<file path="src/rtl/mc_control_unit.sv">
// mc_control_unit: multi-cycle 6502-subset sequencer driving a req/ack memory port.
// Holds A, X, Y, P and PC; fetches, decodes and executes one instruction at a time.
module mc_control_unit #(
   parameter logic [15:0] RESET_PC = 16'h1000,
   parameter int unsigned CNT_W    = 32
) (
   input  logic             clk,
   input  logic             reset,
   input  logic             run,
   output logic             mem_req,
   output logic             mem_we,
   output logic [15:0]      mem_addr,
   output logic [7:0]       mem_wdata,
   input  logic [7:0]       mem_rdata,
   input  logic             mem_ack,
   output logic [7:0]       a_out,
   output logic [7:0]       x_out,
   output logic [7:0]       y_out,
   output logic [7:0]       p_out,
   output logic [15:0]      pc_out,
   output logic             halted,
   output logic [CNT_W-1:0] instret
);

   typedef enum logic [2:0] {
      S_FETCH, S_OPER, S_READ, S_EXEC, S_WRITE, S_HALT
   } state_e;

   typedef enum logic [2:0] {
      M_IMP, M_IMM, M_ZP, M_ABS, M_ABSX, M_REL
   } mode_e;

   typedef enum logic [4:0] {
      OP_ILL, OP_LDA, OP_LDX, OP_LDY, OP_STA, OP_ADC, OP_SBC, OP_AND,
      OP_ORA, OP_EOR, OP_INX, OP_INY, OP_DEX, OP_DEY, OP_CLC, OP_SEC,
      OP_JMP, OP_BEQ, OP_BNE, OP_NOP
   } op_e;

   typedef struct packed {
      op_e   op;
      mode_e mode;
   } dec_t;

   function automatic dec_t decode(input logic [7:0] opc);
      dec_t d;
      d.op   = OP_ILL;
      d.mode = M_IMP;
      case (opc)
         8'hA9: begin d.op = OP_LDA; d.mode = M_IMM;  end
         8'hA5: begin d.op = OP_LDA; d.mode = M_ZP;   end
         8'hAD: begin d.op = OP_LDA; d.mode = M_ABS;  end
         8'hBD: begin d.op = OP_LDA; d.mode = M_ABSX; end
         8'hA2: begin d.op = OP_LDX; d.mode = M_IMM;  end
         8'hA0: begin d.op = OP_LDY; d.mode = M_IMM;  end
         8'h85: begin d.op = OP_STA; d.mode = M_ZP;   end
         8'h8D: begin d.op = OP_STA; d.mode = M_ABS;  end
         8'h9D: begin d.op = OP_STA; d.mode = M_ABSX; end
         8'h69: begin d.op = OP_ADC; d.mode = M_IMM;  end
         8'h65: begin d.op = OP_ADC; d.mode = M_ZP;   end
         8'h6D: begin d.op = OP_ADC; d.mode = M_ABS;  end
         8'hE9: begin d.op = OP_SBC; d.mode = M_IMM;  end
         8'h29: begin d.op = OP_AND; d.mode = M_IMM;  end
         8'h09: begin d.op = OP_ORA; d.mode = M_IMM;  end
         8'h49: begin d.op = OP_EOR; d.mode = M_IMM;  end
         8'hE8: d.op = OP_INX;
         8'hC8: d.op = OP_INY;
         8'hCA: d.op = OP_DEX;
         8'h88: d.op = OP_DEY;
         8'h18: d.op = OP_CLC;
         8'h38: d.op = OP_SEC;
         8'h4C: begin d.op = OP_JMP; d.mode = M_ABS;  end
         8'hF0: begin d.op = OP_BEQ; d.mode = M_REL;  end
         8'hD0: begin d.op = OP_BNE; d.mode = M_REL;  end
         8'hEA: d.op = OP_NOP;
         default: d.op = OP_ILL;
      endcase
      return d;
   endfunction

   function automatic logic [1:0] instr_size(input mode_e m);
      logic [1:0] s;
      case (m)
         M_IMP:                s = 2'd1;
         M_IMM, M_ZP, M_REL:   s = 2'd2;
         default:              s = 2'd3;
      endcase
      return s;
   endfunction

   state_e           state_q, state_d;
   logic [15:0]      pc_q, pc_d;
   logic [7:0]       a_q, a_d, x_q, x_d, y_q, y_d, p_q, p_d;
   logic [7:0]       ir_q, ir_d, lo_q, lo_d, hi_q, hi_d, m_q, m_d;
   logic             opidx_q, opidx_d;
   logic             pend_q, pend_d;
   logic [CNT_W-1:0] instret_q, instret_d;

   dec_t        dec_f, dec_r;
   logic [1:0]  size_r;
   logic [15:0] ea, pc_seq, br_tgt;
   logic [7:0]  opnd;
   logic        reads_mem;

   assign dec_f     = decode(mem_rdata);
   assign dec_r     = decode(ir_q);
   assign size_r    = instr_size(dec_r.mode);
   assign pc_seq    = pc_q + {14'd0, size_r};
   assign br_tgt    = pc_q + 16'd2 + {{8{lo_q[7]}}, lo_q};
   assign opnd      = (dec_r.mode == M_IMM) ? lo_q : m_q;
   assign reads_mem = ((dec_r.mode == M_ZP) || (dec_r.mode == M_ABS) || (dec_r.mode == M_ABSX))
                      && (dec_r.op != OP_STA) && (dec_r.op != OP_JMP);

   // Effective address for data reads and stores (abs,X wraps at 16 bits).
   always_comb begin
      case (dec_r.mode)
         M_ZP:    ea = {8'h00, lo_q};
         M_ABSX:  ea = {hi_q, lo_q} + {8'h00, x_q};
         default: ea = {hi_q, lo_q};
      endcase
   end

   logic [7:0]  ex_a, ex_x, ex_y, ex_p, addend, nz_val;
   logic [15:0] ex_pc;
   logic [8:0]  sum;
   logic        set_nz;

   // Execute datapath: architectural results of the decoded instruction.
   always_comb begin
      ex_a   = a_q;
      ex_x   = x_q;
      ex_y   = y_q;
      ex_p   = p_q;
      ex_pc  = pc_seq;
      nz_val = 8'h00;
      set_nz = 1'b0;
      addend = (dec_r.op == OP_SBC) ? ~opnd : opnd;
      sum    = {1'b0, a_q} + {1'b0, addend} + {8'd0, p_q[0]};
      case (dec_r.op)
         OP_LDA: begin ex_a = opnd; nz_val = opnd; set_nz = 1'b1; end
         OP_LDX: begin ex_x = opnd; nz_val = opnd; set_nz = 1'b1; end
         OP_LDY: begin ex_y = opnd; nz_val = opnd; set_nz = 1'b1; end
         OP_ADC, OP_SBC: begin
            ex_a    = sum[7:0];
            nz_val  = sum[7:0];
            set_nz  = 1'b1;
            ex_p[0] = sum[8];
            ex_p[6] = (a_q[7] ^ sum[7]) & (addend[7] ^ sum[7]);
         end
         OP_AND: begin ex_a = a_q & opnd; nz_val = a_q & opnd; set_nz = 1'b1; end
         OP_ORA: begin ex_a = a_q | opnd; nz_val = a_q | opnd; set_nz = 1'b1; end
         OP_EOR: begin ex_a = a_q ^ opnd; nz_val = a_q ^ opnd; set_nz = 1'b1; end
         OP_INX: begin ex_x = x_q + 8'd1; nz_val = x_q + 8'd1; set_nz = 1'b1; end
         OP_INY: begin ex_y = y_q + 8'd1; nz_val = y_q + 8'd1; set_nz = 1'b1; end
         OP_DEX: begin ex_x = x_q - 8'd1; nz_val = x_q - 8'd1; set_nz = 1'b1; end
         OP_DEY: begin ex_y = y_q - 8'd1; nz_val = y_q - 8'd1; set_nz = 1'b1; end
         OP_CLC: ex_p[0] = 1'b0;
         OP_SEC: ex_p[0] = 1'b1;
         OP_JMP: ex_pc = {hi_q, lo_q};
         OP_BEQ: if (p_q[1])  ex_pc = br_tgt;
         OP_BNE: if (!p_q[1]) ex_pc = br_tgt;
         default: ;
      endcase
      if (set_nz) begin
         ex_p[1] = (nz_val == 8'h00);
         ex_p[7] = nz_val[7];
      end
   end

   // Sequencer: next state, memory request and register updates.
   always_comb begin
      state_d   = state_q;
      pc_d      = pc_q;
      a_d       = a_q;
      x_d       = x_q;
      y_d       = y_q;
      p_d       = p_q;
      ir_d      = ir_q;
      lo_d      = lo_q;
      hi_d      = hi_q;
      m_d       = m_q;
      opidx_d   = opidx_q;
      pend_d    = 1'b0;
      instret_d = instret_q;
      mem_req   = 1'b0;
      mem_we    = 1'b0;
      mem_addr  = pc_q;
      mem_wdata = a_q;
      case (state_q)
         S_FETCH: begin
            // Once a fetch is issued it is held until ack, even if run drops.
            mem_req  = run | pend_q;
            mem_addr = pc_q;
            if (mem_req && mem_ack) begin
               ir_d    = mem_rdata;
               opidx_d = 1'b0;
               if (dec_f.op == OP_ILL)       state_d = S_HALT;
               else if (dec_f.mode == M_IMP) state_d = S_EXEC;
               else                          state_d = S_OPER;
            end else begin
               pend_d = mem_req;
            end
         end
         S_OPER: begin
            mem_req  = 1'b1;
            mem_addr = pc_q + (opidx_q ? 16'd2 : 16'd1);
            if (mem_ack) begin
               if (!opidx_q) lo_d = mem_rdata;
               else          hi_d = mem_rdata;
               if (opidx_q || (size_r == 2'd2)) begin
                  if (reads_mem)                state_d = S_READ;
                  else if (dec_r.op == OP_STA)  state_d = S_WRITE;
                  else                          state_d = S_EXEC;
               end else begin
                  opidx_d = 1'b1;
               end
            end
         end
         S_READ: begin
            mem_req  = 1'b1;
            mem_addr = ea;
            if (mem_ack) begin
               m_d     = mem_rdata;
               state_d = S_EXEC;
            end
         end
         S_EXEC: begin
            a_d       = ex_a;
            x_d       = ex_x;
            y_d       = ex_y;
            p_d       = ex_p;
            pc_d      = ex_pc;
            instret_d = instret_q + CNT_W'(1);
            state_d   = S_FETCH;
         end
         S_WRITE: begin
            mem_req   = 1'b1;
            mem_we    = 1'b1;
            mem_addr  = ea;
            mem_wdata = a_q;
            if (mem_ack) begin
               pc_d      = pc_seq;
               instret_d = instret_q + CNT_W'(1);
               state_d   = S_FETCH;
            end
         end
         S_HALT: ;
         default: state_d = S_FETCH;
      endcase
      if (reset) mem_req = 1'b0;
   end

   // State and architectural registers with synchronous reset.
   always_ff @(posedge clk) begin
      if (reset) begin
         state_q   <= S_FETCH;
         pc_q      <= RESET_PC;
         a_q       <= '0;
         x_q       <= '0;
         y_q       <= '0;
         p_q       <= '0;
         ir_q      <= '0;
         lo_q      <= '0;
         hi_q      <= '0;
         m_q       <= '0;
         opidx_q   <= 1'b0;
         pend_q    <= 1'b0;
         instret_q <= '0;
      end else begin
         state_q   <= state_d;
         pc_q      <= pc_d;
         a_q       <= a_d;
         x_q       <= x_d;
         y_q       <= y_d;
         p_q       <= p_d;
         ir_q      <= ir_d;
         lo_q      <= lo_d;
         hi_q      <= hi_d;
         m_q       <= m_d;
         opidx_q   <= opidx_d;
         pend_q    <= pend_d;
         instret_q <= instret_d;
      end
   end

   assign a_out   = a_q;
   assign x_out   = x_q;
   assign y_out   = y_q;
   assign p_out   = p_q;
   assign pc_out  = pc_q;
   assign halted  = (state_q == S_HALT);
   assign instret = instret_q;

endmodule
</file>
<file path="config.mk">
export PLATFORM = asap7
export DESIGN_NAME = mc_control_unit
export DESIGN_NICKNAME = d
export VERILOG_FILES = /design/src/rtl/mc_control_unit.sv
export SDC_FILE = /design/constraint.sdc
export NUM_CORES = 1
export LEC_CHECK = 0
export BUFFER_PORTS_ARGS = -buffer_cell BUFx2_ASAP7_75t_R
export CORE_MARGIN = 1
export CORE_UTILIZATION = 44
export CORNER = TC
export DETAILED_ROUTE_END_ITERATION = 16
export PLACE_DENSITY = 0.67
export SLEW_MARGIN = 10
export SYNTH_ARGS = -nofsm -noshare
export SYNTH_HDL_FRONTEND = slang
export SYNTH_SLANG_ARGS = --single-unit
</file>
<file path="constraint.sdc">
# times in ps, capacitances in fF
create_clock -name clk -period 580 [get_ports clk]
set_clock_uncertainty 15 [all_clocks]
set_input_delay 58 -clock clk [delete_from_list [all_inputs] [get_ports clk]]
set_output_delay 58 -clock clk [all_outputs]
set_load 10 [all_outputs]
</file>
* After elaboration in Yosys (flattened, before gate mapping)
Index checks and enable logic that the tools add are counted.
Operators by class: reductions and logical operators 53, shift operators 0, muxes and demuxes 40, bitwise operators 11, divide/modulo/power cells 0, order comparisons 0, equality and inequality tests 89, add/sub/neg operators 12, multiply operators 0
Operators by type and width (number):
- $eq 8x8->1 const B | 34
- $pmux 5 s19 | 2
- $pmux 16 s2 | 3
- $eq 8x7->1 const B | 10
- $pmux 8 s9 | 1
- $pmux 32 s2 | 1
- $mux 16 | 3
- $pmux 16 s3 | 1
- $pmux 8 s3 | 2
- $pmux 3 s5 | 3
- $eq 5x4->1 const B | 8
- $pmux 8 s5 | 1
- $add 16x2->16 | 2
- $add 32x1->32 const B | 1
- $eq 8x6->1 const B | 4
- $mux 32 | 1
- $reduce_or 3->1 | 10
- $mux 3 | 8
- $eq 5x3->1 const B | 4
- $reduce_and 2->1 | 9
- $add 16x16->16 | 1
- $add 16x2->16 const B | 1
- $add 16x8->16 | 1
- $add 8x1->8 const B | 2
- 44 further kinds | 92
Storage, ports and cells: flip-flop bits (word level) 113, memories 0, RAM bits 0, ROM bits 0, bits in latches 0, word-level logic and storage cells 220

* Logic depth before layout (Yosys ltp)
Gate-level depths: netlist of run 1.
word-level depth 12, depth in mapped cells 20, depth with buffers taken out 19

* Worst setup path before layout of run 1
No wires, ideal clock.
path type register to output, start reg x_q[0] (netlist: x_out[0]), end out mem_addr[15], cell stages (with the launch flop) 21, setup slack -116.8 ps, arrival time 623.8 ps, path through DFFHQNx1 -> BUFx2 -> OR2x2 -> FAx1 -> INVx1 -> FAx1 -> FAx1 -> INVx1 -> FAx1 -> MAJx2 -> MAJx2 -> FAx1 -> INVx1 -> OR3x1 -> OR3x1 -> OR3x1 -> OR2x2 -> INVx1 -> AND3x1 -> AO21x1 -> AO21x1
On the way: word-level cells in the longest chain between the ends 3
Ends and longest elaborated chain:
- start, declared | RTL line 92 | logic [7:0] a_q, a_d, x_q, x_d, y_q, y_d, p_q, p_d;
- start signal, assigned | RTL line 258 | x_q <= '0;
- start signal, assigned | RTL line 272 | x_q <= x_d;
- $add 16x8->16 | RTL line 117 | M_ABSX: ea = {hi_q, lo_q} + {8'h00, x_q};
- $pmux 16 s2 | RTL line 115 | case (dec_r.mode)
- $pmux 16 s2 | RTL line 188 | case (state_q)
- end, declared | RTL line 12 | output logic [15:0] mem_addr,
No other way between the ends.

* Final worst setup path of run 1
start reg lo_q[0], end out mem_addr[15]
On the way: word-level cells in the longest chain between the ends 3
Ends and longest elaborated chain:
- start, declared | RTL line 93 | logic [7:0] ir_q, ir_d, lo_q, lo_d, hi_q, hi_d, m_q, m_d;
- start signal, assigned | RTL line 276 | lo_q <= lo_d;
- $add 16x8->16 | RTL line 117
- $pmux 16 s2 | RTL line 115
- $pmux 16 s2 | RTL line 188
No other way between the ends.

==> flow_summary.ini, run 1 <==
[sta]
fmax_mhz = 1380
tns_ps = -945
final_hold_viol_count = 0
finalCriticalPeriod_ps = 722
setup_violations = 16
post-route-period-util_pct = 124
layout_setup_ws_ps = -142
tightestPinTransition_ps = 223
slew_headroom_pct = 30.4
grt_setup_unrepaired = true
whs_ps = 6.16
slew_viol_final = 0

[routing]
num_vias = 13251
wl_m3_um = 1960
post_drt_wl_per_cell_um = 2.53
drc = 0
drt_pass1_iterations = 4
wl_m2_um = 1560
m4WireLength_um = 472
detail-route-antenna-nets = 0
drt_iter0_drc = 395
avgViaCountPerCell = 8.20
route.top_layer_used = M7
wl_um = 4090

[global_route]
first_global_vias = 11477
grt_pass1_wl_um = 6210
grtUsageTotal_pct = 11.5
grt_max_degree = 92
grt_overflow_total = 0

[setup_path]
crit_chain = OR2x2, FAx1, INVx1, FAx1, FAx1, INVx1, FAx1, MAJx2, MAJx2, FAx1, INVx1, OR3x1, OR3x1, OR3x1, OR2x2, INVx2, AND3x1, AO21x1, AO21x2, BUFx6f
path_max_fanout = 3
end_kind = output pin
cp.arrival_ps = 649
slowest_stage = DFFHQNx1
start_kind = flop
critPathRequiredTime_ps = 507
reg2reg_setup_slack_ps = -19
cp_common_cell = FAx1
critPathMaxStageDelay_ps = 52
critical_path_class = flop to output pin

[job]
maxCapViolations = 0

[finish]
fin_nets = 1491
area_growth_pct = 14.0
fillers = 1782
final_layout_size_suffix_gt1_share_pct = 42.0
fin_area_um2 = 172
antenna_cells = 0
multi_input_area_um2 = 104
final_cell_mix = INVx1, DFFHQNx1, BUFx2
final_common_cell = INVx1
regArea_um2 = 33.0

[logic_synthesis]
ys_ff_latch = 113
synth_area_leader_cell = DFFHQNx1
ys.flop_type = DFFHQNx1
ys_seq_area_share_pct = 21.8
yosys-top-cells-area = DFFHQNx1, OA211x2, XNOR2x2
synth.avg_cell_area_um2 = 0.114
synth_top_cell_area_share_pct = 21.8
async_flop_share_pct = 0
yosysWarningCount = 1
syn-cell-area_um2 = 151
ys_types = 45
syn-instance-count = 1322

[power]
totalPowerFinal_mw = 1.17
power_frac_seq_pct = 26.5
combPwrFrac_pct = 50.5
power_leakage_nw = 191
p_clk_share_pct = 23.0
peakVddDrop_v = 0.00230
power_density_nw_per_um2 = 6770
p_sw_mw = 0.476
swShare_pct = 40.8
p_int_mw = 0.690

[worst_hold_path]
hold_path.class = input pin to flop

[clock_tree]
cts_tree = built
cts_root_buffer = BUFx4
clock_latency_ps = 87
numClockSinks = 113
path_clk_slew_ps = 16
numCtsBuffers = 17
htreeDepth = 4
cts_buffer_depth = 2

[die]
dieHeight_um = 20.5
core_area_um2 = 339
dieArea_um2 = 422
die_x_um = 20.5
io_pins = 119
rows = 68
start_util_pct = 44.6

[outcome]
violations = setup timing
status = complete, but fails checks

[placed_design]
placed_area_um2 = 165
portBuffers = 114
gp_congestion = 0.600
hpwlAfterDp_um = 3090
## cell usage after synthesis (3+ instances only)
master and instances:
OA21x2 35, NAND3x1 3, FAx1 11, AOI22x1 7
AO32x1 28, AND3x1 67, INVx2 6, AOI21x1 5
AND4x1 19, AO22x1 11, OR4x1 39, NOR3x1 3
AO31x2 8, OA211x2 103, AND5x1 10, AO221x1 20
OR5x1 9, AND2x2 57, DFFHQNx1 113, MAJx2 8
BUFx3 8, BUFx2 96, NAND2x1 103, XOR2x2 11
OAI22x1 6, OAI21x1 32, OR3x1 82, AOI211x1 19
AO21x1 95, OR2x2 35, OA22x2 4, INVx1 151
XNOR2x2 63, NOR2x1 41
## layout make-up
cell class	instances	area share, %
clock buffers	24	2.59
repair buffers	230	11.2
tie cells	4	0.101
inverters	157	4.08
multi-input cells	945	60.3
well taps	136	2.30
clock inverters	7	0.330
flip-flops and latches	113	19.1
## path summary, 6_finish.rpt
| kind | end | cells after the start | startpoint |
|---|---|---|---|
| hold / removal | m_q[0]$_SDFFE_PP0P_ | 2 | mem_rdata[0] |
| hold reg to reg | y_out[6]$_SDFFE_PP0P_ | 1 | y_out[6]$_SDFFE_PP0P_ |
| setup reg to reg | pc_out[15]$_SDFFE_PP0P_ | 16 | lo_q[1]$_SDFFE_PP0P_ |
| setup / recovery | mem_addr[15] | 20 | lo_q[0]$_SDFFE_PP0P_ |
## logic make-up (layout without fill, tap and decap cells)
logic type | Yosys count | in the layout | synth area share, %
other | 1 | 4 | 0.0289
flip-flops | 113 | 113 | 21.8
adder cells (fa/ha/maj) | 19 | 19 | 2.18
AO/OA/AOI/OAI | 381 | 381 | 29.8
XOR/XNOR | 75 | 75 | 7.96
buffers and inverters | 263 | 418 | 9.88
AND/OR/NAND/NOR | 470 | 470 | 28.4
## metrics by stage
stage               util (%)  worst slack, ps  cells
floorplan                  -            -97.0   1325
global placement        48.5            -73.3   1567
detailed placement      48.5            -79.9   1567
CTS                     50.7             -148   1611
global route            50.9             -170   1616
finish                  50.9             -142   1616
## routing by layer
layer | up-vias | GRT usage [%]
M1 | 4965 | -
M2 | 7202 | 28.5
M3 | 975 | 22.1
M4 | 105 | 2.42
M5 | 2 | 2.62
M6 | 2 | 0.0148
M7 | - | 0.106
## flip-flops by register name, indices dropped and copies added (netlist names)
name / count
a_out: 8
hi_q: 8
instret: 32
ir_q: 8
lo_q: 8
m_q: 8
opidx_q: 1
p_out: 4
pc_out: 16
pend_q: 1
state_q: 3
x_out: 8
y_out: 8
## what timing repair did
item / CTS / global route
hold buffers: 4 / 3
hold endpoints to repair: 8 / 4
setup endpoints to repair: 19 / 23
pin swaps: 51 / 30
gates resized for setup: 39 / 7
setup buffers: 10 / 4
## power groups by stage
stage | logic [mW] | clock network [mW] | registers [mW]
5_1_grt | 0.606 | 0.278 | 0.311
2_1_floorplan | 0.470 | 0 | 0.302
6_report | 0.589 | 0.268 | 0.309
3_3_place_gp | 0.560 | 0 | 0.316
3_5_place_dp | 0.561 | 0 | 0.316
4_1_cts | 0.579 | 0.269 | 0.309
## critical path, delay by kind of cell (launching register included)
| kind | cells | cell delay [ps] |
|---|---|---|
| adder cells (fa/ha/maj) | 7 | 197 |
| buffers and inverters | 5 | 92 |
| AND/OR/NAND/NOR | 6 | 184 |
| AO/OA/AOI/OAI | 2 | 37 |
| flip-flops | 1 | 52 |
No activity file was read; power rests on OpenSTA's default activity.
==> run 2: changes to the inputs <==
--- a/config.mk
+++ b/config.mk
@@ -9,6 +9,7 @@
 export CORE_MARGIN = 1
 export CORE_UTILIZATION = 44
 export CORNER = TC
+export CTS_BUF_LIST = BUFx2_ASAP7_75t_R
 export DETAILED_ROUTE_END_ITERATION = 16
 export PLACE_DENSITY = 0.67
 export SLEW_MARGIN = 10
==> run 2 against run 1 <==
Final cell count rose by 0.50%. Cell area fell by 1.2%. Clock power fell by 47%. Largest power group unchanged. Sequential share of layout area rose by 0.24 points. Global-route usage barely moved. Worst hold slack improved by 4.4 ps. Sequential cell count did not move. Via count barely moved. The flow still finishes with violations (setup timing). Total power fell by 11%. First-iteration DRC count rose by 2.0%. Core utilization fell by 0.62 points.
==> flow_summary.ini, run 2 (synthesis gave the netlist of run 1 again) <==
[outcome]
status = complete, but fails checks
violations = setup timing

[routing]
detail-route-antenna-nets = 0
drc = 0
drt_pass1_iterations = 4
num_vias = 13264
post_drt_wl_per_cell_um = 2.54
avgViaCountPerCell = 8.17
wl_um = 4120
drt_iter0_drc = 403

[sta]
setup_violations = 18
post-route-period-util_pct = 126
tightestPinTransition_ps = 221
whs_ps = 10.6
final_hold_viol_count = 0
slew_headroom_pct = 31.0
slew_viol_final = 0
tns_ps = -1010
finalCriticalPeriod_ps = 729
grt_setup_unrepaired = true
fmax_mhz = 1370
layout_setup_ws_ps = -149

[global_route]
grt_max_degree = 92
grt_pass1_wl_um = 6210
grt_overflow_total = 0
first_global_vias = 11556
grtUsageTotal_pct = 11.5

[die]
io_pins = 119
core_area_um2 = 339
start_util_pct = 44.6
rows = 68
dieHeight_um = 20.5
dieArea_um2 = 422
die_x_um = 20.5

[placed_design]
hpwlAfterDp_um = 3090
placed_area_um2 = 165
place_ws_ps = -79.9
portBuffers = 114
gp_congestion = 0.600

[clock_tree]
path_clk_slew_ps = 36
clock_latency_ps = 90
cts_tree = built
cts_buffer_depth = 2
numClockSinks = 113
numCtsBuffers = 17
htreeDepth = 4
cts_root_buffer = BUFx2

[setup_path]
end_kind = output pin
critical_path_class = flop to output pin
reg2reg_setup_slack_ps = -20
start_kind = flop
path_max_fanout = 3
cp.arrival_ps = 656
critPathRequiredTime_ps = 507

[finish]
largest_reg_flops = 32
fin_nets = 1499
fin_util_pct = 50.2
final_common_cell = INVx1
fin_area_um2 = 170
antenna_cells = 0
area_growth_pct = 12.6
final_layout_size_suffix_gt1_share_pct = 42.3
final_cell_mix = INVx1, BUFx2, DFFHQNx1

[power]
peakVddDrop_v = 0.00174
power_leakage_nw = 187
power_density_nw_per_um2 = 6080

[job]
maxCapViolations = 0

[worst_hold_path]
hold_path.class = input pin to flop
[run 2: what timing repair did]
action | 4_1_cts | 5_1_grt
hold buffers | 10 | 2
setup endpoints to repair | 19 | 23
hold endpoints to repair | 27 | 5
resized for setup | 40 | 7
pin swaps | 55 | 32
setup buffers | 10 | 7
[run 2: critical path, cell delays in order (launching register included)]
cell	delay, ps
DFFHQNx1	58
OR2x2	29
FAx1	21
INVx1	19
FAx1	31
FAx1	32
INVx1	22
FAx1	25
MAJx2	34
MAJx2	29
FAx1	26
INVx1	19
OR3x1	37
OR3x1	33
OR3x1	32
OR2x2	29
INVx2	10
AND3x1	24
AO21x1	16
AO21x2	21
BUFx6f	22
[run 2: layout make-up]
type	count	area, um2
well taps	136	3.97
clock inverters	11	0.831
clock buffers	20	1.46
repair buffers	238	19.9
fillers	1814	169
tie cells	4	0.175
inverters	157	7.04
flip-flops and latches	113	33.0
multi-input cells	945	104
[run 2: per-stage QoR]
stage                     total power [mW]  std cells
final                                 1.04       1624
after global routing                  1.06       1624
after detailed placement             0.877       1567
after CTS                             1.03       1617
after floorplan                      0.772       1325
after global placement               0.876       1567
[run 2: where the power goes]
group          internal (mW)  total [mW]  switching [mW]  leakage (nW)
Clock                 0.0420       0.141          0.0990          2.26
Sequential             0.272       0.306          0.0338          24.8
Combinational          0.254       0.589           0.334           160
[run 2: worst paths after layout]
| check | start | endpoint | cells past startpoint |
|---|---|---|---|
| max | lo_q[0]$_SDFFE_PP0P_ | mem_addr[15] | 20 |
| min | mem_rdata[5] | hi_q[5]$_SDFFE_PP0P_ | 3 |
| max reg2reg | lo_q[1]$_SDFFE_PP0P_ | pc_out[15]$_SDFFE_PP0P_ | 16 |
| min reg2reg | y_out[6]$_SDFFE_PP0P_ | y_out[6]$_SDFFE_PP0P_ | 1 |
[run 2: layer usage]
layer	GRT usage, %	up-vias	wire (um)
M7	0.106	-	4
M6	0.0148	2	0
M5	2.22	2	91
M4	2.61	107	491
M3	22.4	1012	1980
M2	28.3	7160	1550
M1	-	4981	-
==> run 3: changes to the inputs <==
--- a/config.mk
+++ b/config.mk
@@ -7,11 +7,11 @@
 export LEC_CHECK = 0
 export BUFFER_PORTS_ARGS = -buffer_cell BUFx2_ASAP7_75t_R
 export CORE_MARGIN = 1
-export CORE_UTILIZATION = 44
+export CORE_UTILIZATION = 56
 export CORNER = TC
 export CTS_BUF_LIST = BUFx2_ASAP7_75t_R
 export DETAILED_ROUTE_END_ITERATION = 16
-export PLACE_DENSITY = 0.67
+export PLACE_DENSITY = 0.81
 export SLEW_MARGIN = 10
 export SYNTH_ARGS = -nofsm -noshare
 export SYNTH_HDL_FRONTEND = slang
==> constraint.sdc (replaced) <==
# times in ps, capacitances in fF
create_clock -name clk -period 580 [get_ports clk]
set_clock_uncertainty 15 [all_clocks]
set_input_delay 29 -clock clk [delete_from_list [all_inputs] [get_ports clk]]
set_output_delay 29 -clock clk [all_outputs]
set_load 10 [all_outputs]
==> run 3 against run 2 <==
The flow still finishes with violations (setup timing). First-iteration DRC count down 1.7%. Core utilization increased by 15 points. Combinational power decreased by 1%. Register-to-register slack worse by 9 ps. Final cell count grew 0.18%. Cell area up 1.5%. Non-clock buffer count up 18. Critical path type unchanged.
==> flow_summary.ini, run 3 (synthesis gave the netlist of run 1 again) <==
[clock_tree]
numCtsBuffers = 17
numClockSinks = 113
cts_root_buffer = BUFx2
clock_latency_ps = 90
cts_tree = built
htreeDepth = 4
cts_buffer_depth = 2
path_clk_slew_ps = 45

[global_route]
grt_overflow_total = 0
grt_pass1_wl_um = 6130
grt_max_degree = 92
grtUsageTotal_pct = 13.7
first_global_vias = 11838

[power]
power_leakage_nw = 189
power_density_nw_per_um2 = 6160
peakVddDrop_v = 0.00435

[die]
dieHeight_um = 18.4
core_area_um2 = 265
dieArea_um2 = 340
io_pins = 119
die_x_um = 18.4
start_util_pct = 57.1
rows = 60

[setup_path]
cp.arrival_ps = 666
path_max_fanout = 3
critical_path_class = flop to output pin
end_kind = output pin
critPathRequiredTime_ps = 536
start_kind = flop

[finish]
final_layout_size_suffix_gt1_share_pct = 43.0
area_growth_pct = 14.3
final_common_cell = BUFx2
regArea_um2 = 33.0
antenna_cells = 0
fin_util_pct = 65.3
final_cell_mix = BUFx2, INVx1, DFFHQNx1
largest_reg_flops = 32
fin_nets = 1517
multi_input_area_um2 = 104
fillers = 1360

[sta]
whs_ps = 5.35
slew_viol_final = 0
finalCriticalPeriod_ps = 710
grt_setup_unrepaired = true
fmax_mhz = 1410
layout_setup_ws_ps = -130
tightestPinTransition_ps = 230
slew_headroom_pct = 28.0
setup_violations = 16
post-route-period-util_pct = 122
final_hold_viol_count = 0

[placed_design]
portBuffers = 114
hpwlAfterDp_um = 2950
gp_congestion = 0.607

[routing]
drt_iter0_drc = 396
num_vias = 13678
wl_um = 4000
detail-route-antenna-nets = 0
wl_m2_um = 1330
post_drt_wl_per_cell_um = 2.46
wl_m3_um = 1940
drc = 0
avgViaCountPerCell = 8.41
drt_pass1_iterations = 4
m4WireLength_um = 642

[job]
maxCapViolations = 0

[worst_hold_path]
hold_path.class = input pin to flop

[outcome]
violations = setup timing
status = complete, but fails checks
-- run 3: changes by cell type in the layout (fill, tap and decap cells not counted), sizes merged --
| cell | previous run | this run |
|---|---|---|
| BUF | 258 | 273 |
| CKINVDC | 0 | 6 |
| INV | 168 | 166 |
-- run 3: timing repair --
action / CTS / global route
endpoints found under the hold margin: 54 / 8
setup buffers: 14 / 5
hold buffers: 31 / 3
resized for setup: 34 / 10
pin swaps: 44 / 31
setup endpoints to repair: 18 / 22
-- run 3: metrics by stage --
stage | setup WS [ps] | instances | area (um2) | power [mW] | setup TNS, ps
5_1_grt | -155 | 1627 | 173 | 1.09 | -1210
2_1_floorplan | -68.0 | 1325 | 152 | 0.772 | -443
3_3_place_gp | -40.9 | 1547 | 164 | 0.868 | -267
6_report | -130 | 1627 | 173 | 1.07 | -918
4_1_cts | -127 | 1622 | 172 | 1.05 | -887
3_5_place_dp | -51.3 | 1547 | 164 | 0.873 | -358
-- run 3: routing by layer --
layer | vias up | global-route usage (%) | part of all wire (%)
M5 | 2 | 2.51 | 2.3
M1 | 5018 | - | -
M2 | 7214 | 33.0 | 33
M7 | - | 0 | 0
M6 | 0 | 0 | 0
M3 | 1314 | 27.5 | 48
M4 | 130 | 3.76 | 16
-- run 3: path summary, 6_finish.rpt --
check | start | to | slack [ps] | cells past startpoint
max | x_out[0]$_SDFFE_PP0P_ | mem_addr[15] | -130 | 20
min | mem_rdata[3] | hi_q[3]$_SDFFE_PP0P_ | 5 | 4
max reg2reg | ir_q[7]$_SDFFE_PP0P_ | p_out[1]$_SDFFE_PP0P_ | -30 | 18
min reg2reg | y_out[6]$_SDFFE_PP0P_ | y_out[6]$_SDFFE_PP0P_ | 50 | 1
-- run 3: report_power, final --
group,internal (mW),switching (mW),total [mW]
clock,0.0486,0.124,0.172
sequential,0.272,0.0400,0.312
combinational,0.252,0.330,0.581
total,0.572,0.493,1.07
-- run 3: final cells by class --
| type | count | area share (%) |
|---|---|---|
| sequential | 113 | 19.0 |
| multi-input combinational | 945 | 60.2 |
| clock buffer | 17 | 0.716 |
| clock inverter | 15 | 1.73 |
| tie | 4 | 0.101 |
| tap | 120 | 2.02 |
| timing repair buffer | 256 | 12.2 |
| inverter | 157 | 4.07 |
-- run 3: critical path: stages (launching register included) --
cell and delay [ps]:
DFFHQNx1 60, OR2x2 29, FAx1 21, INVx1 18
FAx1 36, FAx1 36, INVx1 21, FAx1 24
MAJx2 34, MAJx2 30, FAx1 27, INVx1 20
OR3x1 36, OR3x1 33, OR3x1 32, OR2x2 29
INVx2 10, AND3x1 24, AO21x1 16, AO21x2 22
BUFx6f 22
